--- src/rtl/inner_product_firing_fsm_n.sv ---
`default_nettype none
// ============================================================================
// Module   : inner_product_firing_fsm_n
// Purpose  : Firing-state controller for the inner-product CFDF actor.
//            Modes: LOAD, COMPUTE, WRITE, CLEAR. Runtime length, FIFO
//            back-pressure, saturated result.
// Revision : 1.0 - initial release
// ============================================================================
module inner_product_firing_fsm_n #(
   parameter int SIZE      = 8,
   parameter int WIDTH     = 16,
   parameter int ACC_WIDTH = 2*WIDTH + $clog2(SIZE)
) (
   input  logic             clk,
   input  logic             rst,
   input  logic             start_in,
   input  logic [1:0]       next_mode_in,
   input  logic [WIDTH-1:0] len_in,
   input  logic             len_empty,
   input  logic [WIDTH-1:0] data_a_in,
   input  logic             empty_a,
   input  logic [WIDTH-1:0] data_b_in,
   input  logic             empty_b,
   input  logic             out_full,
   output logic             rd_len,
   output logic             rd_a,
   output logic             rd_b,
   output logic             wr_out,
   output logic [WIDTH-1:0] result_out,
   output logic             sat_out,
   output logic             len_err,
   output logic [1:0]       next_mode_out,
   output logic             done_out
);

   localparam int CW    = $clog2(SIZE + 1);
   localparam int AW    = (SIZE > 1) ? $clog2(SIZE) : 1;
   localparam int DEPTH = 1 << AW;
   localparam int LW    = (WIDTH > 32) ? WIDTH : 32;

   localparam logic [1:0] M_LOAD  = 2'b00;
   localparam logic [1:0] M_COMP  = 2'b01;
   localparam logic [1:0] M_WRITE = 2'b10;

   localparam logic [CW-1:0] SIZE_C = CW'(SIZE);
   localparam logic [CW-1:0] ONE_C  = CW'(1);

   localparam logic signed [ACC_WIDTH-1:0] MAX_V =
      {{(ACC_WIDTH-WIDTH+1){1'b0}}, {(WIDTH-1){1'b1}}};
   localparam logic signed [ACC_WIDTH-1:0] MIN_V =
      {{(ACC_WIDTH-WIDTH+1){1'b1}}, {(WIDTH-1){1'b0}}};

   typedef enum logic [2:0] {
      S_IDLE  = 3'd0,
      S_LEN   = 3'd1,
      S_LOAD  = 3'd2,
      S_COMP  = 3'd3,
      S_DRAIN = 3'd4,
      S_WRITE = 3'd5,
      S_END   = 3'd6
   } state_t;

   state_t                      state;
   logic [CW-1:0]               len_q;
   logic [CW-1:0]               idx;
   logic                        mac_valid;
   logic signed [ACC_WIDTH-1:0] acc;

   logic [WIDTH-1:0] ram_a [DEPTH];
   logic [WIDTH-1:0] ram_b [DEPTH];
   logic [WIDTH-1:0] rdata_a;
   logic [WIDTH-1:0] rdata_b;

   logic                        w_pop;
   logic [AW-1:0]               w_addr;
   logic                        w_len_over;
   logic [CW-1:0]               w_len;
   logic signed [2*WIDTH-1:0]   w_prod;
   logic signed [ACC_WIDTH-1:0] w_prod_ext;

   assign w_pop      = (state == S_LOAD) && !empty_a && !empty_b;
   assign w_addr     = idx[AW-1:0];
   assign w_len_over = LW'(len_in) > LW'(SIZE);
   assign w_len      = w_len_over ? SIZE_C : CW'(len_in);
   assign w_prod     = $signed(rdata_a) * $signed(rdata_b);
   assign w_prod_ext = ACC_WIDTH'(w_prod);

   assign rd_len   = (state == S_LEN) && !len_empty;
   assign rd_a     = w_pop;
   assign rd_b     = w_pop;
   assign wr_out   = (state == S_WRITE) && !out_full;
   assign done_out = (state == S_END);

   // Local vector store; contents deliberately survive reset and firings.
   always_ff @(posedge clk) begin
      if (w_pop) begin
         ram_a[w_addr] <= data_a_in;
         ram_b[w_addr] <= data_b_in;
      end
      if (state == S_COMP) begin
         rdata_a <= ram_a[w_addr];
         rdata_b <= ram_b[w_addr];
      end
   end

   always_ff @(posedge clk) begin
      if (rst) begin
         state         <= S_IDLE;
         acc           <= '0;
         len_q         <= '0;
         idx           <= '0;
         mac_valid     <= 1'b0;
         len_err       <= 1'b0;
         next_mode_out <= M_LOAD;
      end else begin
         // Accumulate one cycle behind each RAM read issue.
         if (mac_valid) acc <= acc + w_prod_ext;
         mac_valid <= 1'b0;
         case (state)
            S_IDLE: begin
               if (start_in) begin
                  idx <= '0;
                  case (next_mode_in)
                     M_LOAD: begin
                        state         <= S_LEN;
                        next_mode_out <= M_COMP;
                     end
                     M_COMP: begin
                        state         <= S_COMP;
                        acc           <= '0;
                        next_mode_out <= M_WRITE;
                     end
                     M_WRITE: begin
                        state         <= S_WRITE;
                        next_mode_out <= M_LOAD;
                     end
                     default: begin
                        state         <= S_END;
                        acc           <= '0;
                        len_q         <= '0;
                        len_err       <= 1'b0;
                        next_mode_out <= M_LOAD;
                     end
                  endcase
               end
            end
            S_LEN: begin
               if (!len_empty) begin
                  len_q   <= w_len;
                  len_err <= w_len_over;
                  idx     <= '0;
                  state   <= (w_len == '0) ? S_END : S_LOAD;
               end
            end
            S_LOAD: begin
               if (w_pop) begin
                  if (idx == len_q - ONE_C) state <= S_END;
                  else                      idx   <= idx + ONE_C;
               end
            end
            S_COMP: begin
               if (len_q == '0) begin
                  state <= S_END;
               end else begin
                  mac_valid <= 1'b1;
                  if (idx == len_q - ONE_C) state <= S_DRAIN;
                  else                      idx   <= idx + ONE_C;
               end
            end
            S_DRAIN: state <= S_END;
            S_WRITE: begin
               if (!out_full) state <= S_END;
            end
            S_END:   state <= S_IDLE;
            default: state <= S_IDLE;
         endcase
      end
   end

   always_comb begin
      result_out = acc[WIDTH-1:0];
      sat_out    = 1'b0;
      if (acc > MAX_V) begin
         result_out = MAX_V[WIDTH-1:0];
         sat_out    = 1'b1;
      end else if (acc < MIN_V) begin
         result_out = MIN_V[WIDTH-1:0];
         sat_out    = 1'b1;
      end
   end

endmodule
`default_nettype wire

--- config.mk ---
export PLATFORM = asap7
export DESIGN_NAME = inner_product_firing_fsm_n
export DESIGN_NICKNAME = d
export VERILOG_FILES = /design/src/rtl/inner_product_firing_fsm_n.sv
export SDC_FILE = /design/constraint.sdc
export NUM_CORES = 1
export LEC_CHECK = 0
export ABC_AREA = 1
export BUFFER_PORTS_ARGS = -buffer_cell BUFx2_ASAP7_75t_R
export CORE_MARGIN = 2
export CORE_UTILIZATION = 30
export CORNER = TC
export CTS_CLUSTER_DIAMETER = 15
export CTS_CLUSTER_SIZE = 25
export DETAILED_ROUTE_END_ITERATION = 10
export PLACE_DENSITY_LB_ADDON = 0.12
export SYNTH_ARGS = -nofsm -noshare
export SYNTH_HDL_FRONTEND = slang
export SYNTH_SLANG_ARGS = --single-unit
--- constraint.sdc ---
# times in ps, capacitances in fF
create_clock -name clk -period 915 [get_ports clk]
set_clock_uncertainty 5 [all_clocks]
set_input_delay 274.5 -clock clk [delete_from_list [all_inputs] [get_ports clk]]
set_output_delay 274.5 -clock clk [all_outputs]
set_load 0.5 [all_outputs]
==> results.ini, run 1 <==
[run_status]
outcome = finished clean

[logic_synthesis]
yosys_warnings = 1
synth_seq_cells = 338
synth_top_area_share_pct = 26.1
ys_seq_area_share_pct = 26.1
synth_top_area_cell = DFFHQNx1
yosys_most_used_dff = DFFHQNx1
async_reset_ff_share_pct = 0
syn-cell-area_um2 = 378
avgSynthCellArea_um2 = 0.117
syn_nets = 3581
netlist_top_cells_area = DFFHQNx1, FAx1, NOR2x1, AO21x1, INVx1
syn_inst = 3238
ys_types = 41

[timing]
worst_slack_ps = 44.5
period_share_pct = 95.1
report.final.slew_viol_count = 0
worst-slew-pin-transition_ps = 245
finalHoldViolCount = 0
slew_headroom_pct = 23.6
fin_crit_ps = 871
finalSetupViolations = 0
setup_tns_ps = 0
max_freq_mhz = 1150
rsz0062_at_grt = false

[route]
wl_m2_mm = 4.40
wl_m4_um = 488
post_drt_wl_per_cell_um = 2.66
wl_m3_mm = 4.41
drc_errors = 0
ant_nets = 0
routed_via_density = 6.93
dr_total_vias = 24700
wirelength_mm = 9.49
detail_route.first_pass.iterations = 4
drtIter0Drc = 583

[placement]
hpwl_mm = 7.07
gp_congestion = 0.556
dp_cells = 3540
pre_cts_slack_ps = 23.9
io_buffer_count = 81

[cells_and_area]
nets = 3583
layout_common_cells = INVx1, NOR2x1, AO21x1, DFFHQNx1, FAx1
area_growth_pct = 4.90
seq_area_um2 = 98.6
final_common_cell = INVx1
layout-drive-gt1-share_pct = 22.4
fin_cells = 3572
fill_cells = 6192
multiInputGateArea_um2 = 237
diodes = 0

[clock_tree]
path_clk_slew_ps = 19
numCtsBuffers = 20
cts_tree = built
htreeDepth = 1
cts_num_sinks = 338
hold_buffers = 0
clock_path_buffers = 3
clk_root_buffer_cell = BUFx8
clock_latency_ps = 101

[worst_setup_path]
critPathKind = flip-flop to flip-flop
timing.critical_path.from_type = flip-flop
critPathMaxFanout = 5
end_kind = flip-flop
ff2ff_path_depth = 23
worstPathArrival_ps = 939
crit_required_ps = 983

[floorplanning]
ios = 82
rows = 130
die_width_um = 39.5
coreArea_um2 = 1240
die_h_um = 39.5
start_util_pct = 30.4
dieArea_um2 = 1560

[global_routing]
grt_pass1_vias = 23000
grtUsageTotal_pct = 7.24
overflow = 0
grt_max_degree = 65
grt_pass1_wl_mm = 14.2

[min_path]
worstHoldPathCells = 1
min-delay-path-class = flip-flop to flip-flop

[job]
max_cap_viol_count = 0

logic make-up after synthesis:
kind of cell / synth area share, %
xor+xnor: 6.48
flops: 26.1
buf+inv: 11.2
compound gates: 21.2
fa+ha+maj: 15.6
simple gates: 19.4
critical path: stages (launching register included):
cell and delay, ps:
DFFHQNx1 88, BUFx3 41, NOR2x1 18, FAx1 53, INVx1 20, FAx1 45
INVx1 20, FAx1 54, INVx1 20, FAx1 70, INVx1 30, FAx1 46
INVx1 19, FAx1 63, XOR2x2 52, AND2x2 25, AND2x2 22, AND3x1 23
AND2x2 24, OAI21x1 14, OAI21x1 28, AOI21x1 16, XOR2x2 29, AOI21x1 11
state kept, by name, indices dropped and copies added, names as in the netlist:
signal         cells
state              3
idx                4
mac_valid          1
len_err            1
ram_b            128
rdata_a           16
rdata_b           16
acc               35
next_mode_out      2
len_q              4
ram_a            128
synth_stat cells, types with 25 or more instances:
master / n
NAND2x1: 175
OR3x1: 25
OAI22x1: 35
AND3x1: 33
DFFHQNx1: 338
BUFx2: 174
OA21x2: 191
AO21x1: 420
XOR2x2: 134
AND2x2: 113
INVx1: 654
FAx1: 286
OAI21x1: 27
OA211x2: 67
AOI21x1: 43
NOR2x1: 435
timing repair:
action / CTS / global route
endpoints found under the setup margin: 0 / 2
gates resized for setup: 0 / 1
hold endpoints to repair: 0 / 0
setup buffers: 0 / 4
layout make-up:
class | instances | share of cell area (%)
Sequential cell | 338 | 24.9
Inverter | 658 | 7.31
Tap cell | 326 | 2.40
Clock inverter | 7 | 0.604
Multi-Input combinational cell | 2063 | 59.8
Clock buffer | 21 | 1.62
Timing Repair Buffer | 159 | 3.42
worst paths after layout:
path	startpoint	endpoint	slack [ps]
setup / recovery	rdata_b[6]	acc[32]	44
hold / removal	rdata_b[14]	rdata_b[14]	54
setup reg to reg	rdata_b[6]	acc[32]	44
hold reg to reg	rdata_b[14]	rdata_b[14]	54
metrics by stage:
| step | area (um^2) | utilization [%] | hold WS [ps] |
|---|---|---|---|
| after floorplan | 378 | - | 52.5 |
| after global placement | 387 | 31.1 | 53.0 |
| after detailed placement | 387 | 31.1 | 53.7 |
| after CTS | 396 | 31.8 | 53.7 |
| after global routing | 396 | 31.9 | 55.2 |
| final | 396 | 31.9 | 53.9 |
metal layers:
layer / track usage (%) / part of all wire (%) / vias to the layer above
M7: 0 / 0 / -
M6: 0 / 0 / 0
M5: 1.01 / 2.0 / 0
M4: 1.32 / 5.1 / 86
M3: 14.0 / 46 / 768
M2: 18.8 / 46 / 14500
M1: - / - / 9367
Power of run 1 is not shown: default switching activity piles up to over one toggle a cycle in this logic, so the estimate is an artifact.
==> run 2: changes to the inputs <==
Clock period 915 ps to 962 ps, I/O delays scaled along.
==> results.ini, run 2 (same netlist as run 1, synthesis figures left out) <==
[placement]
io_buffer_count = 81  ; unchanged
gp_congestion = 0.552  ; was 0.556
pre_cts_slack_ps = 48.5  ; was 23.9 ps
hpwl_mm = 6.95  ; was 7.07 mm
dpl_cell_area_um2 = 386  ; was 387 um^2

[cells_and_area]
layout_common_cells = INVx1, NOR2x1, AO21x1, DFFHQNx1, FAx1  ; unchanged
nets = 3570  ; was 3583
final_common_cell = INVx1  ; unchanged
fill_cells = 6175  ; was 6192
finalInstanceArea_um2 = 395  ; was 396 um^2
biggestRegsByFlops = ram_a (128), ram_b (128), acc (35)  ; unchanged
layout-drive-gt1-share_pct = 22.1  ; was 22.4%
area_growth_pct = 4.54  ; was 4.90%
diodes = 0  ; unchanged

[clock_tree]
numCtsBuffers = 20  ; unchanged
clock_path_buffers = 3  ; unchanged
clock_latency_ps = 101  ; about the same
cts_tree = built  ; unchanged
htreeDepth = 1  ; unchanged
postCtsSetupBuffers = 0  ; unchanged
clk_root_buffer_cell = BUFx8  ; unchanged
path_clk_slew_ps = 19  ; about the same
cts_num_sinks = 338  ; unchanged

[timing]
slew_headroom_pct = 19.8  ; was 23.6%
setup_tns_ps = 0  ; unchanged
max_freq_mhz = 1090  ; was 1150 MHz
worst_slack_ps = 48.1  ; was 44.5 ps
rsz0062_at_grt = false  ; unchanged
worst-slew-pin-transition_ps = 257  ; was 245 ps
fin_crit_ps = 914  ; was 871 ps
period_share_pct = 95.0  ; was 95.1%
report.final.slew_viol_count = 0  ; unchanged
finalHoldViolCount = 0  ; unchanged
finalSetupViolations = 0  ; unchanged

[worst_setup_path]
critPathMaxFanout = 9  ; was 5
end_kind = flip-flop  ; unchanged
timing.critical_path.from_type = flip-flop  ; unchanged
worstPathArrival_ps = 983  ; was 939 ps
crit_required_ps = 1031  ; was 983 ps
critPathKind = flip-flop to flip-flop  ; unchanged
ff2ff_path_depth = 21  ; was 23

[min_path]
min-delay-path-class = flip-flop to flip-flop  ; unchanged
worstHoldPathCells = 1  ; unchanged

[route]
detail_route.first_pass.iterations = 4  ; unchanged
wirelength_mm = 9.49  ; about the same
drc_errors = 0  ; unchanged
drtIter0Drc = 612  ; was 583
ant_nets = 0  ; unchanged
routed_via_density = 6.98  ; was 6.93
post_drt_wl_per_cell_um = 2.67  ; was 2.66 um
dr_total_vias = 24800  ; was 24.7k

[floorplanning]
dieArea_um2 = 1560  ; unchanged
ios = 82  ; unchanged
start_util_pct = 30.4  ; unchanged
die_width_um = 39.5  ; unchanged
die_h_um = 39.5  ; unchanged
coreArea_um2 = 1240  ; unchanged
rows = 130  ; unchanged

[global_routing]
grtUsageTotal_pct = 7.20  ; was 7.24%
grt_pass1_vias = 22900  ; was 23.0k
grt_pass1_wl_mm = 14.1  ; was 14.2 mm
grt_max_degree = 65  ; unchanged
overflow = 0  ; unchanged

[job]
max_cap_viol_count = 0  ; unchanged

[run_status]
outcome = finished clean  ; unchanged

==> run 2: metal layers <==
layer / vias up / wire length [um] / GRT usage [%] / part of all wire (%)
M4: 82 / 481 / 1.26 / 5.1
M3: 752 / 4470 / 14.2 / 47
M2: 14700 / 4370 / 18.6 / 46
M1: 9340 / - / - / -
M7: - / 0 / 0 / 0
M5: 2 / 163 / 0.887 / 1.7
M6: 2 / 0 / 0 / 0
==> run 2: final timing paths <==
kind | start | to | slack [ps]
worst min register to register | acc[16] | acc[16] | 56
worst max-delay path | rdata_a[15] | acc[34] | 48
worst max register to register | rdata_a[15] | acc[34] | 48
worst min-delay path | acc[16] | acc[16] | 56
==> run 2: stage by stage <==
step	instances	hold WS (ps)	utilization [%]
floorplan	3238	52.5	-
global placement	3531	55.8	31.0
detailed placement	3531	54.8	31.0
CTS	3559	55.6	31.7
global route	3559	58.6	31.7
finish	3559	55.7	31.7
==> run 2: worst max-delay path, cell delays in order, from the launching register on <==
cell      delay, ps
DFFHQNx1         92
NOR2x1           38
XNOR2x2          46
XOR2x2           51
INVx1            21
FAx1             81
INVx2            45
FAx1             50
INVx1            20
FAx1             70
FAx1             57
INVx1            22
FAx1             68
XOR2x2           50
AO21x1           28
AO21x1           26
AO221x1          29
AO21x1           22
INVx1            11
OAI21x1          14
XNOR2x1          24
AOI21x1          12
==> run 2: what timing repair did <==
item / in CTS / in global routing
setup endpoints to repair: 0 / 1
hold buffers: 0 / 0
resized for setup: 0 / 1
==> run 2: layout make-up <==
type	instances	area [um^2]	share of cell area, %
Multi-Input combinational cell	2063	237	60.0
Clock buffer	20	5.98	1.51
Sequential cell	338	98.6	25.0
Clock inverter	8	2.71	0.687
Timing Repair Buffer	146	12.3	3.11
Tap cell	326	9.51	2.41
Inverter	658	28.9	7.33
Power of run 2 is left out for the same reason.
